Note: the PDK is modified. The flow below ran on IHP SG13G2 with a modified .lib file, in which the cells' delays, pin capacitances and power were randomly rescaled. The results are therefore not those of the original IHP SG13G2. The other PDK files (.lef, .gds, wire RC) are unchanged.

### config.mk
export PLATFORM = ihp-sg13g2
export DESIGN_NAME = eth_rx
export DESIGN_NICKNAME = d
export VERILOG_FILES = /design/src/rtl/eth_rx_pkg.sv /design/src/rtl/eth_rx_crc.sv /design/src/rtl/eth_rx.sv
export SDC_FILE = /design/constraint.sdc
export NUM_CORES = 1
export LEC_CHECK = 0
export ABC_CLOCK_PERIOD_IN_PS = 2700
export CORE_MARGIN = 22
export CORE_UTILIZATION = 40
export DETAILED_ROUTE_END_ITERATION = 10
export DONT_BUFFER_PORTS = 1
export GPL_TIMING_DRIVEN = 0
export LIB_FILES = /design/modified/sg13g2_stdcell_typ_1p20V_25C.lib
export PLACE_DENSITY = 0.64
export SYNTH_ARGS = -nofsm -noshare
export SYNTH_HDL_FRONTEND = slang
export SYNTH_SLANG_ARGS = --single-unit
### constraint.sdc
create_clock -name Clk -period 2.7 [get_ports Clk]
set_input_delay 0 -clock Clk [delete_from_list [all_inputs] [get_ports Clk]]
set_output_delay 0 -clock Clk [all_outputs]
set_load 0.05 [all_outputs]
### src/rtl/eth_rx_pkg.sv
// Shared constants, FSM encoding and the CRC-32 byte step for the RMII receiver.
package eth_rx_pkg;

  localparam int          pMII_WIDTH = 2;
  localparam logic [1:0]  PRE_DIBIT  = 2'b01;
  localparam logic [1:0]  SFD_DIBIT  = 2'b11;
  localparam logic [31:0] CRC_POLY   = 32'h04C1_1DB7;
  localparam logic [31:0] CRC_INIT   = 32'hFFFF_FFFF;
  localparam logic [31:0] CRC_XOROUT = 32'hFFFF_FFFF;

  typedef enum logic [1:0] {
    ST_IDLE     = 2'd0,
    ST_PREAMBLE = 2'd1,
    ST_DATA     = 2'd2,
    ST_DROP     = 2'd3
  } rx_state_e;

  function automatic logic [31:0] reflect32(input logic [31:0] v);
    logic [31:0] r;
    for (int i = 0; i < 32; i++) r[i] = v[31-i];
    return r;
  endfunction

  // The wire carries bits LSB-first, so the shift register runs in reflected form.
  function automatic logic [31:0] crc32_byte(input logic [31:0] crc, input logic [7:0] data);
    logic [31:0] c;
    logic [31:0] p;
    p = reflect32(CRC_POLY);
    c = crc ^ {24'd0, data};
    for (int i = 0; i < 8; i++) c = c[0] ? ((c >> 1) ^ p) : (c >> 1);
    return c;
  endfunction

endpackage

### src/rtl/eth_rx_crc.sv
// CRC-32 accumulator: one byte per i_valid, restarted by i_clr; o_crc is the complemented result.
module eth_rx_crc
  import eth_rx_pkg::*;
(
  input  logic        Clk,
  input  logic        Rst,
  input  logic        i_clr,
  input  logic        i_valid,
  input  logic [7:0]  i_byte,
  output logic [31:0] o_crc
);

  logic [31:0] r_crc;
  logic [31:0] w_next;

  always_comb w_next = crc32_byte(r_crc, i_byte);

  always_ff @(posedge Clk) begin
    if (Rst || i_clr) begin
      r_crc <= CRC_INIT;
    end else if (i_valid) begin
      r_crc <= w_next;
    end
  end

  assign o_crc = r_crc ^ CRC_XOROUT;

endmodule

### src/rtl/eth_rx.sv
// RMII receive path: preamble/SFD qualification, LSB-first byte assembly, and
// per-frame CRC, alignment and length status reported three clocks after carrier drop.
module eth_rx
  import eth_rx_pkg::*;
#(
  parameter int pMin_Preamble = 8,
  parameter int pMin_Len      = 64,
  parameter int pMax_Len      = 1518
) (
  input  logic                  Clk,
  input  logic                  Rst,
  input  logic [pMII_WIDTH-1:0] Rxd,
  input  logic                  Crs_Dv,
  output logic [7:0]            Rx_Byte,
  output logic                  Rx_Byte_Valid,
  output logic                  Rx_Sof,
  output logic                  Rx_Done,
  output logic                  Rx_Crc_Err,
  output logic                  Rx_Align_Err,
  output logic                  Rx_Len_Err,
  output logic [10:0]           Rx_Len
);

  localparam logic [10:0] LEN_SAT = 11'd2047;
  localparam logic [10:0] MIN_LEN = 11'(pMin_Len);
  localparam logic [10:0] MAX_LEN = 11'(pMax_Len);
  localparam logic [7:0]  MIN_PRE = 8'(pMin_Preamble);

  rx_state_e             r_state;
  logic [pMII_WIDTH-1:0] r_rxd;
  logic                  r_crs_dv;
  logic [7:0]            r_byte;
  logic [1:0]            r_dibit_cnt;
  logic [7:0]            r_pre_cnt;
  logic [10:0]           r_len;
  logic [31:0]           r_fcs;
  logic                  r_sof_seen;
  logic                  r_end1;
  logic                  r_end2;

  logic [7:0]  w_byte;
  logic [10:0] w_len_inc;
  logic [7:0]  w_pre_base;
  logic        w_sfd;
  logic        w_counting;
  logic        w_byte_done;
  logic        w_crc_valid;
  logic [31:0] w_crc;

  // The first dibit of a burst is judged in IDLE itself, so it counts toward the preamble.
  always_comb begin
    w_byte      = {r_rxd, r_byte[7:2]};
    w_len_inc   = (r_len == LEN_SAT) ? LEN_SAT : r_len + 11'd1;
    w_pre_base  = (r_state == ST_IDLE) ? 8'd0 : r_pre_cnt;
    w_sfd       = r_crs_dv && ((r_state == ST_IDLE) || (r_state == ST_PREAMBLE)) &&
                  (r_rxd == SFD_DIBIT) && (w_pre_base >= MIN_PRE);
    w_counting  = r_crs_dv && ((r_state == ST_DATA) || ((r_state == ST_DROP) && r_sof_seen));
    w_byte_done = w_counting && (r_dibit_cnt == 2'd3);
    w_crc_valid = w_byte_done && (r_len >= 11'd4);
  end

  // Bytes leaving the 4-byte FCS delay line are the ones folded into the CRC.
  eth_rx_crc u_crc (
    .Clk     (Clk),
    .Rst     (Rst),
    .i_clr   (w_sfd),
    .i_valid (w_crc_valid),
    .i_byte  (r_fcs[7:0]),
    .o_crc   (w_crc)
  );

  assign Rx_Byte = r_byte;

  // Input register, receive FSM, byte assembly and the end-of-frame status pipeline.
  always_ff @(posedge Clk) begin
    if (Rst) begin
      r_state       <= ST_IDLE;
      r_rxd         <= '0;
      r_crs_dv      <= 1'b0;
      r_byte        <= 8'd0;
      r_dibit_cnt   <= 2'd0;
      r_pre_cnt     <= 8'd0;
      r_len         <= 11'd0;
      r_fcs         <= 32'd0;
      r_sof_seen    <= 1'b0;
      r_end1        <= 1'b0;
      r_end2        <= 1'b0;
      Rx_Byte_Valid <= 1'b0;
      Rx_Sof        <= 1'b0;
      Rx_Done       <= 1'b0;
      Rx_Crc_Err    <= 1'b0;
      Rx_Align_Err  <= 1'b0;
      Rx_Len_Err    <= 1'b0;
      Rx_Len        <= 11'd0;
    end else begin
      r_rxd         <= Rxd;
      r_crs_dv      <= Crs_Dv;
      Rx_Byte_Valid <= 1'b0;
      Rx_Sof        <= 1'b0;
      r_end1        <= 1'b0;
      r_end2        <= r_end1;
      Rx_Done       <= r_end2;
      if (r_end2) begin
        Rx_Len       <= r_len;
        Rx_Align_Err <= (r_dibit_cnt != 2'd0);
        Rx_Len_Err   <= (r_len < MIN_LEN) || (r_len > MAX_LEN);
        Rx_Crc_Err   <= (r_len < 11'd4) || (w_crc != r_fcs);
      end
      case (r_state)
        ST_IDLE, ST_PREAMBLE: begin
          r_sof_seen <= 1'b0;
          if (!r_crs_dv) begin
            r_state   <= ST_IDLE;
            r_pre_cnt <= 8'd0;
          end else if (r_rxd == PRE_DIBIT) begin
            r_state   <= ST_PREAMBLE;
            r_pre_cnt <= (w_pre_base == 8'hFF) ? 8'hFF : w_pre_base + 8'd1;
          end else if (w_sfd) begin
            r_state     <= ST_DATA;
            r_dibit_cnt <= 2'd0;
            r_len       <= 11'd0;
            r_fcs       <= 32'd0;
          end else if ((r_rxd == 2'b00) && (w_pre_base == 8'd0)) begin
            r_state <= ST_PREAMBLE;
          end else begin
            r_state <= ST_DROP;
          end
        end
        ST_DATA, ST_DROP: begin
          if (!r_crs_dv) begin
            r_state <= ST_IDLE;
            r_end1  <= r_sof_seen;
          end else if (w_counting) begin
            r_byte      <= w_byte;
            r_dibit_cnt <= r_dibit_cnt + 2'd1;
            if (w_byte_done) begin
              r_len <= w_len_inc;
              r_fcs <= {w_byte, r_fcs[31:8]};
              if ((r_state == ST_DATA) && (w_len_inc == MAX_LEN + 11'd1)) begin
                r_state <= ST_DROP;
              end else if (r_state == ST_DATA) begin
                Rx_Byte_Valid <= 1'b1;
                Rx_Sof        <= (r_len == 11'd0);
                r_sof_seen    <= 1'b1;
              end
            end
          end
        end
        default: r_state <= ST_IDLE;
      endcase
    end
  end

endmodule

### ihp-sg13g2_excerpts/config.mk
# Excerpt of ihp-sg13g2/config.mk
# The design's config.mk overrides what is set with ?=.
export DONT_USE_CELLS += \
sg13g2_lgcp_1 \
sg13g2_sighold \
sg13g2_slgcp_1 \
sg13g2_dfrbp_2
export CORE_MARGIN ?= 17.5
export PLACE_DENSITY ?= 0.65
export MIN_ROUTING_LAYER    ?= Metal2
export MAX_ROUTING_LAYER    ?= Metal5
### ihp-sg13g2_excerpts/tech.lef
# Excerpt of ihp-sg13g2/lef/sg13g2_tech.lef
LAYER Metal1
  TYPE ROUTING ;
  DIRECTION HORIZONTAL ;
  PITCH 0.42 ;
  WIDTH 0.16 ;
END Metal1
LAYER Metal2
  TYPE ROUTING ;
  DIRECTION VERTICAL ;
  PITCH 0.48 ;
  WIDTH 0.20 ;
END Metal2
LAYER Metal3
  TYPE ROUTING ;
  DIRECTION HORIZONTAL ;
  PITCH 0.42 ;
  WIDTH 0.20 ;
END Metal3
LAYER Metal4
  TYPE ROUTING ;
  DIRECTION VERTICAL ;
  PITCH 0.48 ;
  WIDTH 0.20 ;
END Metal4
LAYER Metal5
  TYPE ROUTING ;
  DIRECTION HORIZONTAL ;
  PITCH 0.42 ;
  WIDTH 0.20 ;
END Metal5
# Excerpt of ihp-sg13g2/lef/sg13g2_stdcell.lef
SITE CoreSite
  CLASS CORE ;
  SIZE 0.48 BY 3.78 ;
END CoreSite
### ihp-sg13g2_excerpts/setRC.tcl
# Excerpt of ihp-sg13g2/setRC.tcl
# Resistance in kohm and capacitance in pF, per um of wire. Final timing uses extracted values instead.
set_layer_rc -layer Metal2 -resistance 2.53519E-03 -capacitance 1.69121E-04
set_layer_rc -layer Metal3 -resistance 1.54329E-03 -capacitance 1.82832E-04
set_layer_rc -layer Metal4 -resistance 6.31424E-04 -capacitance 1.66454E-04
set_layer_rc -layer Metal5 -resistance 6.84051E-04 -capacitance 8.57431E-05
set_wire_rc -signal -resistance 2.07259E-03 -capacitance 1.73072E-04
set_wire_rc -clock -resistance 2.48603E-03 -capacitance 1.44812E-04
### ihp-sg13g2_excerpts/modified/cells.lib
/* Modified .lib (not the original IHP SG13G2 values) */
/* An excerpt, not the whole library; the values are the modified ones that the flow read. Cells:
   for some kinds of gate, the type with the most total area after synthesis of the first run. Some
   cells of the worst setup path after layout of the first run are included. Delay tables are given
   for some arcs of that path, cut to the rows and columns near its slews and loads. The other
   tables are samples, cut to their first index points. Other cells, attributes and tables are
   omitted. */
/* /design/modified/sg13g2_stdcell_typ_1p20V_25C.lib (modified) */
library (sg13g2_stdcell_typ_1p20V_25C) {
  delay_model : table_lookup;
  capacitive_load_unit (1,pf);
  leakage_power_unit : "1pW";
  time_unit : "1ns";
  voltage_unit : "1V";
  input_threshold_pct_fall : 50;
  input_threshold_pct_rise : 50;
  nom_voltage : 1.2;
  output_threshold_pct_fall : 50;
  output_threshold_pct_rise : 50;
  slew_lower_threshold_pct_fall : 20;
  slew_lower_threshold_pct_rise : 20;
  slew_upper_threshold_pct_fall : 80;
  slew_upper_threshold_pct_rise : 80;
  power_lut_template (POWER_7x7ds1) {
    variable_1 : input_transition_time;
    variable_2 : total_output_net_capacitance;
  }
  lu_table_template (TIMING_DELAY_7x7ds1) {
    variable_1 : input_net_transition;
    variable_2 : total_output_net_capacitance;
  }
  power_lut_template (passive_POWER_7x1ds1) {
    variable_1 : input_transition_time;
  }
  cell (sg13g2_a21oi_1) {
    area : 9.072;
    cell_leakage_power : 138.517;
    pin (Y) {
      direction : "output";
      function : "!((A1*A2)+B1)";
      timing () {
        related_pin : "A2";
        timing_sense : negative_unate;
        timing_type : combinational;
        cell_rise (TIMING_DELAY_7x7ds1) {
          index_1 ("0.0966, 0.174");
          index_2 ("0.001, 0.0234");
          values ( \
            "0.101412, 0.267957", \
            "0.122166, 0.301921" \
          );
        }
      }
    }
    pin (A1) {
      direction : "input";
      capacitance : 0.00316462;
    }
    pin (A2) {
      direction : "input";
      capacitance : 0.00320196;
    }
    pin (B1) {
      direction : "input";
      capacitance : 0.0030222;
    }
  }
  cell (sg13g2_and3_1) {
    area : 12.7008;
    cell_leakage_power : 136.396;
    pin (X) {
      direction : "output";
      function : "(A*B*C)";
      timing () {
        related_pin : "A";
        timing_sense : positive_unate;
        timing_type : combinational;
        cell_rise (TIMING_DELAY_7x7ds1) {
          index_1 ("0.0186, 0.0966");
          index_2 ("0.001, 0.0234");
          values ( \
            "0.0764153, 0.140682", \
            "0.103445, 0.168145" \
          );
        }
      }
    }
    pin (A) {
      direction : "input";
      capacitance : 0.00261179;
    }
    pin (B) {
      direction : "input";
      capacitance : 0.00258984;
    }
    pin (C) {
      direction : "input";
      capacitance : 0.00259815;
    }
  }
  cell (sg13g2_buf_1) {
    area : 7.2576;
    cell_leakage_power : 174.301;
    pin (X) {
      direction : "output";
      function : "A";
      timing () {
        related_pin : "A";
        timing_sense : positive_unate;
        timing_type : combinational;
        cell_rise (TIMING_DELAY_7x7ds1) {
          index_1 ("0.0186, 0.0966");
          index_2 ("0.001, 0.0234");
          values ( \
            "0.0422458, 0.0980178", \
            "0.0705282, 0.126844" \
          );
        }
      }
    }
    pin (A) {
      direction : "input";
      capacitance : 0.00203705;
    }
  }
  cell (sg13g2_dfrbpq_1) {
    area : 48.9888;
    cell_leakage_power : 872.982;
    pin (Q) {
      direction : "output";
      function : "IQ";
      timing () {
        related_pin : "CLK";
        timing_sense : non_unate;
        timing_type : rising_edge;
        cell_rise (TIMING_DELAY_7x7ds1) {
          index_1 ("0.0186, 0.0966");
          index_2 ("0.001, 0.0234");
          values ( \
            "0.218837, 0.310178", \
            "0.271436, 0.363583" \
          );
        }
      }
    }
    pin (CLK) {
      direction : "input";
      capacitance : 0.00249271;
      internal_power () {
        rise_power (passive_POWER_7x1ds1) {
          index_1 ("0.0186, 0.0966");
          values ( \
            "0.0123724, 0.0119398" \
          );
        }
      }
    }
    pin (D) {
      direction : "input";
      capacitance : 0.00127766;
    }
    pin (RESET_B) {
      direction : "input";
      capacitance : 0.00457799;
    }
    ff (IQ,IQN) {
      clear : "RESET_B'";
      clocked_on : "CLK";
      next_state : "D";
    }
  }
  cell (sg13g2_inv_1) {
    area : 5.4432;
    cell_leakage_power : 73.7137;
    pin (Y) {
      direction : "output";
      function : "!(A)";
      timing () {
        related_pin : "A";
        timing_sense : negative_unate;
        timing_type : combinational;
        cell_rise (TIMING_DELAY_7x7ds1) {
          index_1 ("0.0186, 0.0966");
          index_2 ("0.001, 0.0234, 0.039");
          values ( \
            "0.0296132, 0.122252, 0.184517", \
            "0.0573601, 0.183426, 0.248172" \
          );
        }
      }
    }
    pin (A) {
      direction : "input";
      capacitance : 0.00283878;
    }
  }
  cell (sg13g2_nand2_1) {
    area : 7.2576;
    cell_leakage_power : 107.244;
    pin (Y) {
      direction : "output";
      function : "!(A*B)";
      internal_power () {
        related_pin : "B";
        rise_power (POWER_7x7ds1) {
          index_1 ("0.0186, 0.0966, 0.174");
          index_2 ("0.001, 0.0234, 0.039");
          values ( \
            "0.00281968, 0.00303295, 0.00299727", \
            "0.00259917, 0.00283617, 0.00284369", \
            "0.00276733, 0.00274703, 0.00280067" \
          );
        }
      }
    }
    pin (A) {
      direction : "input";
      capacitance : 0.00236646;
    }
    pin (B) {
      direction : "input";
      capacitance : 0.00244206;
    }
  }
  cell (sg13g2_nand4_1) {
    area : 10.8864;
    pin (Y) {
      direction : "output";
      function : "!(A*B*C*D)";
      timing () {
        related_pin : "D";
        timing_sense : negative_unate;
        timing_type : combinational;
        cell_fall (TIMING_DELAY_7x7ds1) {
          index_1 ("0.3294, 0.6408");
          index_2 ("0.001, 0.0234, 0.039");
          values ( \
            "0.141816, 0.329234, 0.446927", \
            "0.1745, 0.392811, 0.518569" \
          );
        }
      }
    }
    pin (A) {
      direction : "input";
      capacitance : 0.00235424;
    }
    pin (B) {
      direction : "input";
      capacitance : 0.00246848;
    }
    pin (C) {
      direction : "input";
      capacitance : 0.00248384;
    }
    pin (D) {
      direction : "input";
      capacitance : 0.00245946;
    }
  }
  cell (sg13g2_nor2_1) {
    area : 7.2576;
    cell_leakage_power : 97.0205;
    pin (Y) {
      direction : "output";
      function : "!(A+B)";
    }
    pin (A) {
      direction : "input";
      capacitance : 0.00301027;
    }
    pin (B) {
      direction : "input";
      capacitance : 0.00288987;
    }
  }
  cell (sg13g2_nor3_1) {
    area : 9.072;
    pin (Y) {
      direction : "output";
      function : "!(A+B+C)";
      timing () {
        related_pin : "B";
        timing_sense : negative_unate;
        timing_type : combinational;
        cell_fall (TIMING_DELAY_7x7ds1) {
          index_1 ("0.0966, 0.174");
          index_2 ("0.001, 0.0234, 0.039");
          values ( \
            "0.0427583, 0.0950296, 0.122601", \
            "0.0549672, 0.122203, 0.154496" \
          );
        }
      }
    }
    pin (A) {
      direction : "input";
      capacitance : 0.00298087;
    }
    pin (B) {
      direction : "input";
      capacitance : 0.00299204;
    }
    pin (C) {
      direction : "input";
      capacitance : 0.00286977;
    }
  }
  cell (sg13g2_o21ai_1) {
    area : 9.072;
    cell_leakage_power : 163.366;
    pin (Y) {
      direction : "output";
      function : "!((A1+A2)*B1)";
      timing () {
        related_pin : "A1";
        timing_sense : negative_unate;
        timing_type : combinational;
        cell_rise (TIMING_DELAY_7x7ds1) {
          index_1 ("0.0186, 0.0966");
          index_2 ("0.001, 0.0234, 0.039");
          values ( \
            "0.0561469, 0.187847, 0.278027", \
            "0.0800926, 0.215067, 0.305484" \
          );
        }
      }
    }
    pin (A1) {
      direction : "input";
      capacitance : 0.00259609;
    }
    pin (A2) {
      direction : "input";
      capacitance : 0.00257226;
    }
    pin (B1) {
      direction : "input";
      capacitance : 0.00247142;
    }
  }
  cell (sg13g2_or2_1) {
    area : 9.072;
    cell_leakage_power : 130.98;
    pin (X) {
      direction : "output";
      function : "(A+B)";
      timing () {
        related_pin : "A";
        timing_sense : positive_unate;
        timing_type : combinational;
        cell_rise (TIMING_DELAY_7x7ds1) {
          index_1 ("0.0186, 0.0966");
          index_2 ("0.001, 0.0234");
          values ( \
            "0.0620034, 0.134575", \
            "0.102883, 0.176031" \
          );
        }
      }
    }
    pin (A) {
      direction : "input";
      capacitance : 0.001975;
    }
    pin (B) {
      direction : "input";
      capacitance : 0.0018377;
    }
  }
  cell (sg13g2_tiehi) {
    area : 7.2576;
    cell_leakage_power : 70.26;
    pin (L_HI) {
      direction : "output";
      function : "1";
    }
  }
  cell (sg13g2_xnor2_1) {
    area : 14.5152;
    cell_leakage_power : 194.767;
    pin (Y) {
      direction : "output";
      function : "!(A^B)";
      timing () {
        related_pin : "A";
        timing_sense : non_unate;
        timing_type : combinational;
        cell_rise (TIMING_DELAY_7x7ds1) {
          index_1 ("0.0186, 0.0966, 0.174, 0.3294, 0.6408, 1.263");
          index_2 ("0.001, 0.0234, 0.039, 0.0648");
          values ( \
            "0.0674512, 0.231155, 0.34267, 0.527139", \
            "0.101603, 0.271043, 0.38301, 0.567594", \
            "0.122819, 0.305495, 0.418429, 0.603085", \
            "0.151131, 0.366435, 0.486623, 0.674912", \
            "0.186836, 0.464371, 0.603308, 0.809288", \
            "0.230757, 0.604436, 0.778302, 1.02316" \
          );
        }
      }
      timing () {
        related_pin : "B";
        timing_sense : non_unate;
        timing_type : combinational;
        cell_rise (TIMING_DELAY_7x7ds1) {
          index_1 ("0.3294, 0.6408");
          index_2 ("0.0234, 0.039, 0.0648");
          values ( \
            "0.385018, 0.508655, 0.698306", \
            "0.499059, 0.650136, 0.864995" \
          );
        }
      }
      internal_power () {
        related_pin : "B";
        rise_power (POWER_7x7ds1) {
          index_1 ("0.0186, 0.0966, 0.174");
          index_2 ("0.001, 0.0234, 0.039");
          values ( \
            "0.0093865, 0.00934749, 0.00913453", \
            "0.00898861, 0.00917464, 0.00912944", \
            "0.0089952, 0.00919109, 0.0091262" \
          );
        }
      }
    }
    pin (A) {
      direction : "input";
      capacitance : 0.00601532;
    }
    pin (B) {
      direction : "input";
      capacitance : 0.00544449;
    }
  }
}
The following results are with the modified .lib, not the original.
Cells and area after synthesis of the first run, for the excerpt's cell types
- instances and area (cell type ; number ; area (µm²)):
    dfrbpq_1 ; 118 ; 5780.7
    xnor2_1 ; 72 ; 1045.1
    nand2_1 ; 105 ; 762.0
    a21oi_1 ; 49 ; 444.5
    nor2_1 ; 59 ; 428.2
    buf_1 ; 58 ; 420.9
    o21ai_1 ; 24 ; 217.7
    nand4_1 ; 17 ; 185.1
    nor3_1 ; 12 ; 108.9
    and3_1 ; 6 ; 76.2
    inv_1 ; 7 ; 38.1
    or2_1 ; 2 ; 18.1
    tiehi ; 1 ; 7.3
    types not in the excerpt (12) ; 162 ; 1731.4
    all cells ; 692 ; 11264.2

Cell delays on the worst setup path of the routed design of the first run
Loads are pin plus wire capacitance. Wire resistance can move a delay away from a plain table lookup.
- kind: flip-flop to flip-flop
- launch clock arrival: 0.2836 ns
- arcs (cell type ; arc ; transitions ; wire delay to the input (ns) ; slew at the input (ns) ; load (pF) ; cell delay (ns)):
    dfrbpq_1 ; CLK->Q ; rise->rise ; 0.0000 ; 0.0178 ; 0.0143 ; 0.2724
    xnor2_1 ; A->Y ; rise->rise ; 0.0002 ; 0.0932 ; 0.0504 ; 0.4622
    xnor2_1 ; B->Y ; rise->rise ; 0.0008 ; 0.5356 ; 0.0501 ; 0.6904
    xnor2_1 ; A->Y ; rise->rise ; 0.0010 ; 0.6114 ; 0.0246 ; 0.4655
    nand4_1 ; D->Y ; rise->fall ; 0.0004 ; 0.3626 ; 0.0043 ; 0.1732
    a21oi_1 ; A2->Y ; fall->rise ; 0.0000 ; 0.0984 ; 0.0044 ; 0.1276
    nor3_1 ; B->Y ; rise->fall ; 0.0000 ; 0.1051 ; 0.0036 ; 0.0503
- arrival: 2.5277 ns
- data required time: 2.8174 ns
- setup slack: 0.2897 ns

The following results are with the modified .lib, not the original.
==> flow_summary.yaml, run 1 <==
power_and_ir_drop:
  p_leak_nw: 1180
  power.density_nw_per_um2: 452
  ir_drop_mv: 9.97
routing:
  drc: 0
  post_drt_wl_per_cell_um: 25.6
  ant_nets: 0
  vias_per_cell: 5.70
  vias: 5205
  dr.pass1.iters: 4
  drtIter0Drc: 330
  routed_wl_um: 23400
setup_path:
  cp_common_cell: "xnor2_1"
  critPathLaunchType: "flop"
  critPathMaxFanout: 6
  cp-end-kind: "flop"
  path_class: "reg -> reg"
  r2r-end: "u_crc.r_crc[20]$_SDFFE_PP1P_"
  cp_num_buf_inv: 0
  ff2ff_path_depth: 6
  timing.rr.start: "r_fcs[0]$_SDFFE_PP0P_"
  crit_chain: "xnor2_1, xnor2_1, xnor2_1, nand4_1, a21oi_1, nor3_1"
  worst-endpoint-required_ns: 2.82
  critical_path.top_delay_family: "XOR/XNOR gates"
  cpPeakStageDelay_ns: 0.69
  ff2ff_setup_slack_ns: 0.29
  critPathArrivalTime_ns: 2.53
  crit_slowest_cell: "xnor2_1"
global_route:
  globalRouteTotalUtil_pct: 7.23
  grt_pass1_vias: 5340
  grt_overflow: 0
  grtUsagemetal2_pct: 17.6
  gr-usage-metal4_pct: 0.0497
  antenna_found_initial: 0
  grt_pass1_wl_um: 36600
  grt_max_degree: 17
  busiest_layer: "Metal2"
  grt_util_metal3_pct: 11.9
outcome:
  violations: "max-fanout violations"
  outcome: "finished, violations left"
floorplan:
  die_w_um: 212
  taps: 0
  fp.dieArea_um2: 44900
  die_h_um: 212
  core-area_um2: 27900
  placementRows: 44
  initial_utilization_pct: 40.4
  io_pins: 30
sta:
  rsz0062_at_grt: "false"
  final_max_slew_viol_count: 0
  worst_slack_ns: 0.290
  period_share_pct: 89.3
  final-setup-viol-count: 0
  max_freq_mhz: 415
  fin_crit_ns: 2.41
  worst_slew_pin_slew_ns: 0.629
  fin_skew_ns: 0.00676
  drv_fanout: 1
  setup_total_negative_slack_ns: 0
  hold_viol: 0
  slew_headroom_pct: 74.9
hold_path:
  min_path_type: "in -> reg"
  hold_path_end: "r_crs_dv$_SDFF_PP0_"
  worstHoldPathCells: 2
  worstHoldStart: "Crs_Dv"
clocking:
  clk_latency_ns: 0.29
  cts_made_buffers: 49
  tritoncts: "done"
  cts_root_buffer: "buf_8"
  cts-htree-levels: 5
  cts_resized: 0
  numClockSinks: 118
  cts.path.max_buffers: 3
  clk_pin_slew_ns: 0.02
placement:
  place.gp.congestion: 0.491
  io_buffers: 0
  post-dp-hpwl_um: 17800
  place_ws_ns: 0.240
final_layout:
  fill_cells: 1623
  layout.nets: 910
  areaGrowthSynthToFinish_pct: 24.6
  layout-drive-gt1-share_pct: 5.48
  num_antenna_cells: 0
  multiInputGateArea_um2: 5020
  final_cell_mix: "118 x dfrbpq_1, 118 x tiehi, 105 x nand2_1"
  ff_latch_area_um2: 5780
synthesis:
  syn_area_per_cell_um2: 16.3
  netlist_instances: 692
  synth_seq_cells: 118
  syn_area_um2: 11300
  ys_seq_area_share_pct: 51.3
  yosysWarnings: 1
  synth.distinct_cells: 25
flow_run:
  maxCapViolCount: 0
-- where the power goes --
part | internal, mW | switching (mW) | total [mW]
registers | 2.58 | 0.00142 | 2.59
clock network | 3.04 | 0.646 | 3.69
logic | 0.0268 | 0.0514 | 0.0783
-- through the flow --
stage	power (mW)	utilization [%]	instances	area, um^2	hold WS [ns]
5_1_grt	6.49	50.4	913	14000	0.0848
3_5_place_dp	2.67	44.5	847	12400	0.0936
2_1_floorplan	2.65	-	809	12100	0.0911
3_3_place_gp	2.66	43.5	809	12100	0.0922
4_1_cts	6.37	50.3	910	14000	0.0924
6_report	6.35	50.4	913	14000	0.116
-- cells by family (layout without fill, tap and decap cells) --
family          count (synthesis)  after routing  share of synthesized area, %
xor+xnor                       95             95                          12.2
other cells                     1            118                        0.0644
compound gates                115            115                          10.1
simple gates                  298            298                          22.2
buf+inv                        65            169                          4.08
flops                         118            118                          51.3
-- how the worst max path moves through the flow --
stage,from,to,cells past startpoint
after detailed placement,r_fcs[0]$_SDFFE_PP0P_,u_crc.r_crc[20]$_SDFFE_PP1P_,6
final,r_fcs[0]$_SDFFE_PP0P_,u_crc.r_crc[20]$_SDFFE_PP1P_,6
after CTS,r_fcs[0]$_SDFFE_PP0P_,u_crc.r_crc[20]$_SDFFE_PP1P_,6
after global routing,r_fcs[1]$_SDFFE_PP0P_,u_crc.r_crc[20]$_SDFFE_PP1P_,6
after floorplan,r_fcs[0]$_SDFFE_PP0P_,u_crc.r_crc[20]$_SDFFE_PP1P_,6
after global placement,r_fcs[0]$_SDFFE_PP0P_,u_crc.r_crc[23]$_SDFFE_PP1P_,6
-- flip-flops by register name, indices dropped and copies added, names as in the netlist, 2 cells and up --
register / cells
r_rxd: 2
r_state: 2
Rx_Len: 11
u_crc.r_crc: 32
r_dibit_cnt: 2
r_len: 11
Rx_Byte: 8
r_pre_cnt: 8
r_fcs: 32
-- what timing repair did --
action                                  4_1_cts  5_1_grt
endpoints found under the setup margin        0        2
endpoints found under the hold margin         6        0
hold buffers                                  4        0
setup buffers                                 0        3
-- final cells by class --
cell class / count / area share (%)
timing repair buffer: 45 / 2.60
sequential: 118 / 41.2
inverter: 7 / 0.271
buffer: 58 / 3.00
clock buffer: 49 / 10.7
clock inverter: 10 / 0.388
tie: 118 / 6.10
multi-input combinational: 508 / 35.8
-- synthesized netlist by cell type --
library cell | count | share of area (%)
a21o_1 | 4 | 0.45
a21oi_1 | 49 | 3.9
a221oi_1 | 2 | 0.26
a22oi_1 | 36 | 3.5
and2_1 | 7 | 0.56
and3_1 | 6 | 0.68
and4_1 | 1 | 0.13
buf_1 | 58 | 3.7
dfrbpq_1 | 118 | 51
inv_1 | 7 | 0.34
nand2_1 | 105 | 6.8
nand2b_1 | 24 | 1.9
nand3_1 | 36 | 2.9
nand3b_1 | 4 | 0.45
nand4_1 | 17 | 1.6
nor2_1 | 59 | 3.8
nor2b_1 | 11 | 0.89
nor3_1 | 12 | 0.97
nor4_1 | 13 | 1.3
o21ai_1 | 24 | 1.9
or2_1 | 2 | 0.16
or3_1 | 1 | 0.11
tiehi | 1 | 0.064
xnor2_1 | 72 | 9.3
xor2_1 | 23 | 3.0
-- metal layers --
metal / part of all wire [%] / routed length (um) / vias to the layer above
Metal4: 4.4 / 1040 / 3
Metal5: 0.12 / 27 / -
Metal3: 46 / 10800 / 104
Metal2: 49 / 11500 / 2349
Metal1: - / - / 2749
Power figures use the tool's default switching activity.
==> inputs of run 2 (changes only) <==
--- a/config.mk
+++ b/config.mk
@@ -5,7 +5,7 @@
 export SDC_FILE = /design/constraint.sdc
 export NUM_CORES = 1
 export LEC_CHECK = 0
-export ABC_CLOCK_PERIOD_IN_PS = 2700
+export ABC_CLOCK_PERIOD_IN_PS = 2600
 export CORE_MARGIN = 22
 export CORE_UTILIZATION = 40
 export DETAILED_ROUTE_END_ITERATION = 10
==> constraint.sdc (replaced) <==
create_clock -name Clk -period 2.6 [get_ports Clk]
set_input_delay 0 -clock Clk [delete_from_list [all_inputs] [get_ports Clk]]
set_output_delay 0 -clock Clk [all_outputs]
set_load 0.05 [all_outputs]
The following results are with the modified .lib, not the original.
==> run 2 against run 1 <==
  * The flow still finishes with violations (max-fanout violations)
  * Critical path depth stayed put
  * Register-to-register slack worse by 0.04 ns
  * First-iteration DRC count is 6.4% lower
  * Combinational power is 4.1% higher
  * Sequential power is 3% higher
  * Global-route usage stayed put
  * Setup slack worse by 0.041 ns
  * Routed wire length is 0.22% higher
  * Via count is 0.63% higher
  * Largest cell class unchanged
  * Total power is 3.9% higher
  * Non-clock buffer count is 4 higher
  * Highest routed layer is now Metal4
  * Final cell count is 0.44% higher
==> flow_summary.yaml, run 2 (synthesized netlist as in run 1, its figures left out) <==
placement:
  place.gp.congestion: 0.491
  io_buffers: 0
  post-dp-hpwl_um: 17800
setup_path:
  cp_common_cell: "xnor2_1"
  ff2ff_setup_slack_ns: 0.25
  crit_slowest_cell: "xnor2_1"
  critPathArrivalTime_ns: 2.47
  critPathLaunchType: "flop"
  critPathCapture: "u_crc.r_crc[20]$_SDFFE_PP1P_"
  cp-startpoint: "r_fcs[0]$_SDFFE_PP0P_"
  worst-endpoint-required_ns: 2.72
  timing.rr.start: "r_fcs[0]$_SDFFE_PP0P_"
  ff2ff_path_depth: 6
  cpPeakStageDelay_ns: 0.66
  path_class: "reg -> reg"
  crit_chain: "xnor2_1, xnor2_1, xnor2_1, nand4_1, a21oi_1, nor3_1"
  cp-end-kind: "flop"
  r2r-end: "u_crc.r_crc[20]$_SDFFE_PP1P_"
  critPathMaxFanout: 6
routing:
  ant_nets: 0
  vias_per_cell: 5.71
  drc: 0
  drtIter0Drc: 309
  routed_wl_um: 23500
  vias: 5238
  dr.pass1.iters: 4
  post_drt_wl_per_cell_um: 25.6
clocking:
  cts_made_buffers: 49
  cts.path.max_buffers: 3
  cts_root_buffer: "buf_8"
  clk_latency_ns: 0.29
  clk_pin_slew_ns: 0.02
  tritoncts: "done"
  cts-htree-levels: 5
  numClockSinks: 118
floorplan:
  die_h_um: 212
  placementRows: 44
  core-area_um2: 27900
  initial_utilization_pct: 40.4
  die_w_um: 212
  fp.dieArea_um2: 44900
  taps: 0
  io_pins: 30
global_route:
  grt_util_metal3_pct: 11.9
  grtUsagemetal2_pct: 17.6
  busiest_layer: "Metal2"
  gr-usage-metal4_pct: 0.0497
  antenna_found_initial: 0
  grt_pass1_wl_um: 36600
  globalRouteTotalUtil_pct: 7.23
  grt_pass1_vias: 5340
  grt_max_degree: 17
  grt_overflow: 0
outcome:
  outcome: "finished, violations left"
  violations: "max-fanout violations"
sta:
  final-setup-viol-count: 0
  period_share_pct: 90.4
  worst_slew_pin_slew_ns: 0.585
  slew_headroom_pct: 76.7
  max_freq_mhz: 425
  drv_fanout: 1
  fin_crit_ns: 2.35
  holdWs_ns: 0.116
  setup_total_negative_slack_ns: 0
  hold_viol: 0
  fin_skew_ns: 0.00912
  final_max_slew_viol_count: 0
  rsz0062_at_grt: "false"
power_and_ir_drop:
  p_leak_nw: 1180
  power.density_nw_per_um2: 469
  power.total_mw: 6.60
  ir_drop_mv: 10.4
final_layout:
  post-route-util_pct: 50.5
  largestRegisters: "r_fcs (32), u_crc.r_crc (32)"
  num_antenna_cells: 0
  areaGrowthSynthToFinish_pct: 24.9
  final_cell_mix: "118 x dfrbpq_1, 118 x tiehi, 105 x nand2_1"
  layout-drive-gt1-share_pct: 5.56
  layout.nets: 914
flow_run:
  maxCapViolCount: 0
hold_path:
  worstHoldPathCells: 2
  min_path_type: "in -> reg"
==> run 2: cell count changes in the layout (fill, tap and decap cells not counted) <==
cell   before  now
buf_1      98  101
buf_2       1    2
==> run 2: worst min-delay path by stage <==
stage	end	start
detailed placement	r_rxd[1]$_SDFF_PP0_	Rxd[1]
CTS	r_crs_dv$_SDFF_PP0_	Crs_Dv
global route	r_crs_dv$_SDFF_PP0_	Crs_Dv
global placement	r_rxd[0]$_SDFF_PP0_	Rxd[0]
floorplan	r_crs_dv$_SDFF_PP0_	Crs_Dv
finish	r_crs_dv$_SDFF_PP0_	Crs_Dv
==> run 2: cell type report <==
cell class | instances | area, um^2
buffer | 58 | 421
clock buffer | 49 | 1500
clock inverter | 10 | 54.4
fill | 1622 | 13800
inverter | 7 | 38.1
multi-input combinational | 508 | 5020
sequential | 118 | 5780
tie | 118 | 856
timing repair buffer | 49 | 396
==> run 2: metrics by stage <==
step                std cells  cell area (um^2)  setup WS (ns)
finish                    917             14100          0.249
global route              917             14100         0.0131
CTS                       910             14000          0.103
detailed placement        847             12400          0.140
global placement          809             12100          0.118
floorplan                 809             12100          0.720
==> run 2: timing repair <==
| action | CTS | global route |
|---|---|---|
| hold endpoints to repair | 6 | 0 |
| setup buffers | 0 | 7 |
| hold buffers | 4 | 0 |
| gates resized for setup | 0 | 0 |
| setup endpoints to repair | 0 | 2 |
==> run 2: critical path: cells and delay by family (launching register included) <==
| family | cells | cell delay, ns |
|---|---|---|
| xor gates and xnor gates | 3 | 1.56 |
| DFF | 1 | 0.27 |
| and+or+nand+nor | 2 | 0.22 |
| AOI/OAI and AO/OA | 1 | 0.13 |
==> run 2: where the power goes <==
| group | internal (mW) | switching, mW |
|---|---|---|
| clock network | 3.16 | 0.676 |
| registers | 2.68 | 0.00150 |
| logic | 0.0278 | 0.0536 |
| total | 5.87 | 0.731 |
==> run 2: metal layers <==
metal / vias to the layer above / routed length (um)
Metal5: - / 0
Metal4: 0 / 982
Metal3: 105 / 10900
Metal2: 2374 / 11600
Metal1: 2759 / -
==> inputs of run 3 (changes only) <==
--- a/config.mk
+++ b/config.mk
@@ -6,13 +6,15 @@
 export NUM_CORES = 1
 export LEC_CHECK = 0
 export ABC_CLOCK_PERIOD_IN_PS = 2600
+export CELL_PAD_IN_SITES_DETAIL_PLACEMENT = 0
+export CELL_PAD_IN_SITES_GLOBAL_PLACEMENT = 1
 export CORE_MARGIN = 22
-export CORE_UTILIZATION = 40
+export CORE_UTILIZATION = 45
 export DETAILED_ROUTE_END_ITERATION = 10
 export DONT_BUFFER_PORTS = 1
 export GPL_TIMING_DRIVEN = 0
 export LIB_FILES = /design/modified/sg13g2_stdcell_typ_1p20V_25C.lib
-export PLACE_DENSITY = 0.64
+export PLACE_DENSITY = 0.82
 export SYNTH_ARGS = -nofsm -noshare
 export SYNTH_HDL_FRONTEND = slang
 export SYNTH_SLANG_ARGS = --single-unit
The following results are with the modified .lib, not the original.
==> run 3 against run 2 <==
  * The flow still finishes with violations (max-fanout violations)
  * Critical path type unchanged
  * Register-to-register slack worse by 0.05 ns
  * Worst hold slack worse by 0.0074 ns
  * Sequential power about the same
  * Setup slack worse by 0.047 ns
  * Critical endpoint is now u_crc.r_crc[23]$_SDFFE_PP1P_
  * Die area down 8.9%
  * Sequential share of layout area up 0.090 points
  * Final cell count down 0.44%
  * Cell area down 0.22%
  * Utilization up 6.9 points
==> flow_summary.yaml, run 3 (synthesized netlist as in run 1, its figures left out) <==
routing:
  wl_metal2_um: 11900
  vias_per_cell: 5.83
  wl_metal3_um: 10700
  post_drt_wl_per_cell_um: 25.6
  ant_nets: 0
  routed_wl_um: 23400
  vias: 5327
  dr.pass1.iters: 4
  top_layer: "Metal5"
  drtIter0Drc: 403
  drc: 0
  routed-wl-metal4_um: 714
final_layout:
  areaGrowthSynthToFinish_pct: 24.6
  layout.nets: 910
  num_antenna_cells: 0
  layout-drive-gt1-share_pct: 5.48
  design_area_um2: 14000
  fill_cells: 1337
  final_cell_mix: "118 x dfrbpq_1, 118 x tiehi, 105 x nand2_1"
  largestRegisters: "r_fcs (32), u_crc.r_crc (32)"
sta:
  slew_headroom_pct: 76.8
  hold_viol: 0
  drv_fanout: 1
  fin_skew_ns: 0.00702
  setup_total_negative_slack_ns: 0
  final-setup-viol-count: 0
  worst_slew_pin_slew_ns: 0.583
  max_freq_mhz: 417
  fin_crit_ns: 2.40
  rsz0062_at_grt: "false"
  period_share_pct: 92.2
  final_max_slew_viol_count: 0
global_route:
  globalRouteTotalUtil_pct: 7.83
  grt_overflow: 0
  grt_pass1_wl_um: 37000
  antenna_found_initial: 0
  grt_pass1_vias: 5476
  grt_max_degree: 17
setup_path:
  crit_chain: "xnor2_1, xnor2_1, xnor2_1, xnor2_1, a21oi_1, nor3_1"
  cpPeakStageDelay_ns: 0.58
  r2r-end: "u_crc.r_crc[23]$_SDFFE_PP1P_"
  crit_slowest_cell: "xnor2_1"
  timing.rr.start: "u_crc.r_crc[1]$_SDFFE_PP1P_"
  path_class: "reg -> reg"
  cp_common_cell: "xnor2_1"
  ff2ff_path_depth: 6
  critPathArrivalTime_ns: 2.51
  critPathMaxFanout: 6
  cp-startpoint: "u_crc.r_crc[1]$_SDFFE_PP1P_"
  worst-endpoint-required_ns: 2.71
  ff2ff_setup_slack_ns: 0.20
  critPathLaunchType: "flop"
  cp-end-kind: "flop"
clocking:
  cts-htree-levels: 5
  numClockSinks: 118
  clk_pin_slew_ns: 0.02
  cts_resized: 0
  tritoncts: "done"
  cts.path.max_buffers: 3
  cts_root_buffer: "buf_8"
  cts_made_buffers: 49
  clk_latency_ns: 0.29
flow_run:
  maxCapViolCount: 0
hold_path:
  worstHoldPathCells: 2
  hold_path_end: "r_rxd[1]$_SDFF_PP0_"
  worstHoldStart: "Rxd[1]"
  min_path_type: "in -> reg"
power_and_ir_drop:
  p_leak_nw: 931
  ir_drop_mv: 8.84
  power.density_nw_per_um2: 470
floorplan:
  fp.dieArea_um2: 40900
  core-area_um2: 24500
  io_pins: 30
  die_w_um: 202
  die_h_um: 202
  taps: 0
  placementRows: 41
  initial_utilization_pct: 46.0
outcome:
  outcome: "finished, violations left"
  violations: "max-fanout violations"
placement:
  io_buffers: 0
  place.gp.congestion: 0.495
  post-dp-hpwl_um: 17900
  place_area_um2: 12400
[run 3: through the flow]
stage / util, % / setup slack, ns / hold WS (ns) / std cells / power [mW]
after global placement: 49.5 / 0.192 / 0.0916 / 809 / 2.76
after floorplan: - / 0.720 / 0.0911 / 809 / 2.75
after detailed placement: 50.6 / 0.198 / 0.0922 / 847 / 2.77
final: 57.4 / 0.202 / 0.109 / 913 / 6.60
after CTS: 57.3 / 0.157 / 0.0879 / 910 / 6.62
after global routing: 57.4 / 0.0129 / 0.0839 / 913 / 6.73
[run 3: repair_timing]
action                                  CTS  global route
endpoints found under the setup margin    0             2
hold buffers                              4             0
setup buffers                             0             3
endpoints found under the hold margin     7             0
[run 3: cell type report]
| class | instances | area (um^2) | area share [%] |
|---|---|---|---|
| plain buffers | 58 | 421 | 3.00 |
| multi-input cells | 508 | 5020 | 35.8 |
| clock inverters | 10 | 54.4 | 0.388 |
| flip-flops and latches | 118 | 5780 | 41.2 |
| inverters | 7 | 38.1 | 0.271 |
| repair buffers | 45 | 365 | 2.60 |
| tie cells | 118 | 856 | 6.10 |
| clock buffers | 49 | 1500 | 10.7 |
[run 3: layer usage]
layer   vias to the layer above  GRT usage [%]
Metal5                        -              0
Metal4                        2              0
Metal3                      134           13.0
Metal2                     2438           19.0
Metal1                     2753              -
[run 3: critical path, delay by kind of cell (launching register included)]
kind	cells	cell delay, ns
compound gates	1	0.10
flops	1	0.27
simple gates	1	0.09
xor+xnor	4	1.76
[run 3: worst max-delay path by stage]
stage	endpoint	depth (start not counted)
global route	u_crc.r_crc[23]$_SDFFE_PP1P_	6
global placement	u_crc.r_crc[23]$_SDFFE_PP1P_	6
floorplan	u_crc.r_crc[20]$_SDFFE_PP1P_	6
finish	u_crc.r_crc[23]$_SDFFE_PP1P_	6
CTS	u_crc.r_crc[23]$_SDFFE_PP1P_	6
detailed placement	u_crc.r_crc[23]$_SDFFE_PP1P_	6
[run 3: where the power goes]
part	internal, mW	switching, mW
sequential	2.68	0.00162
combinational	0.0278	0.0540
clock	3.16	0.674
total	5.87	0.730
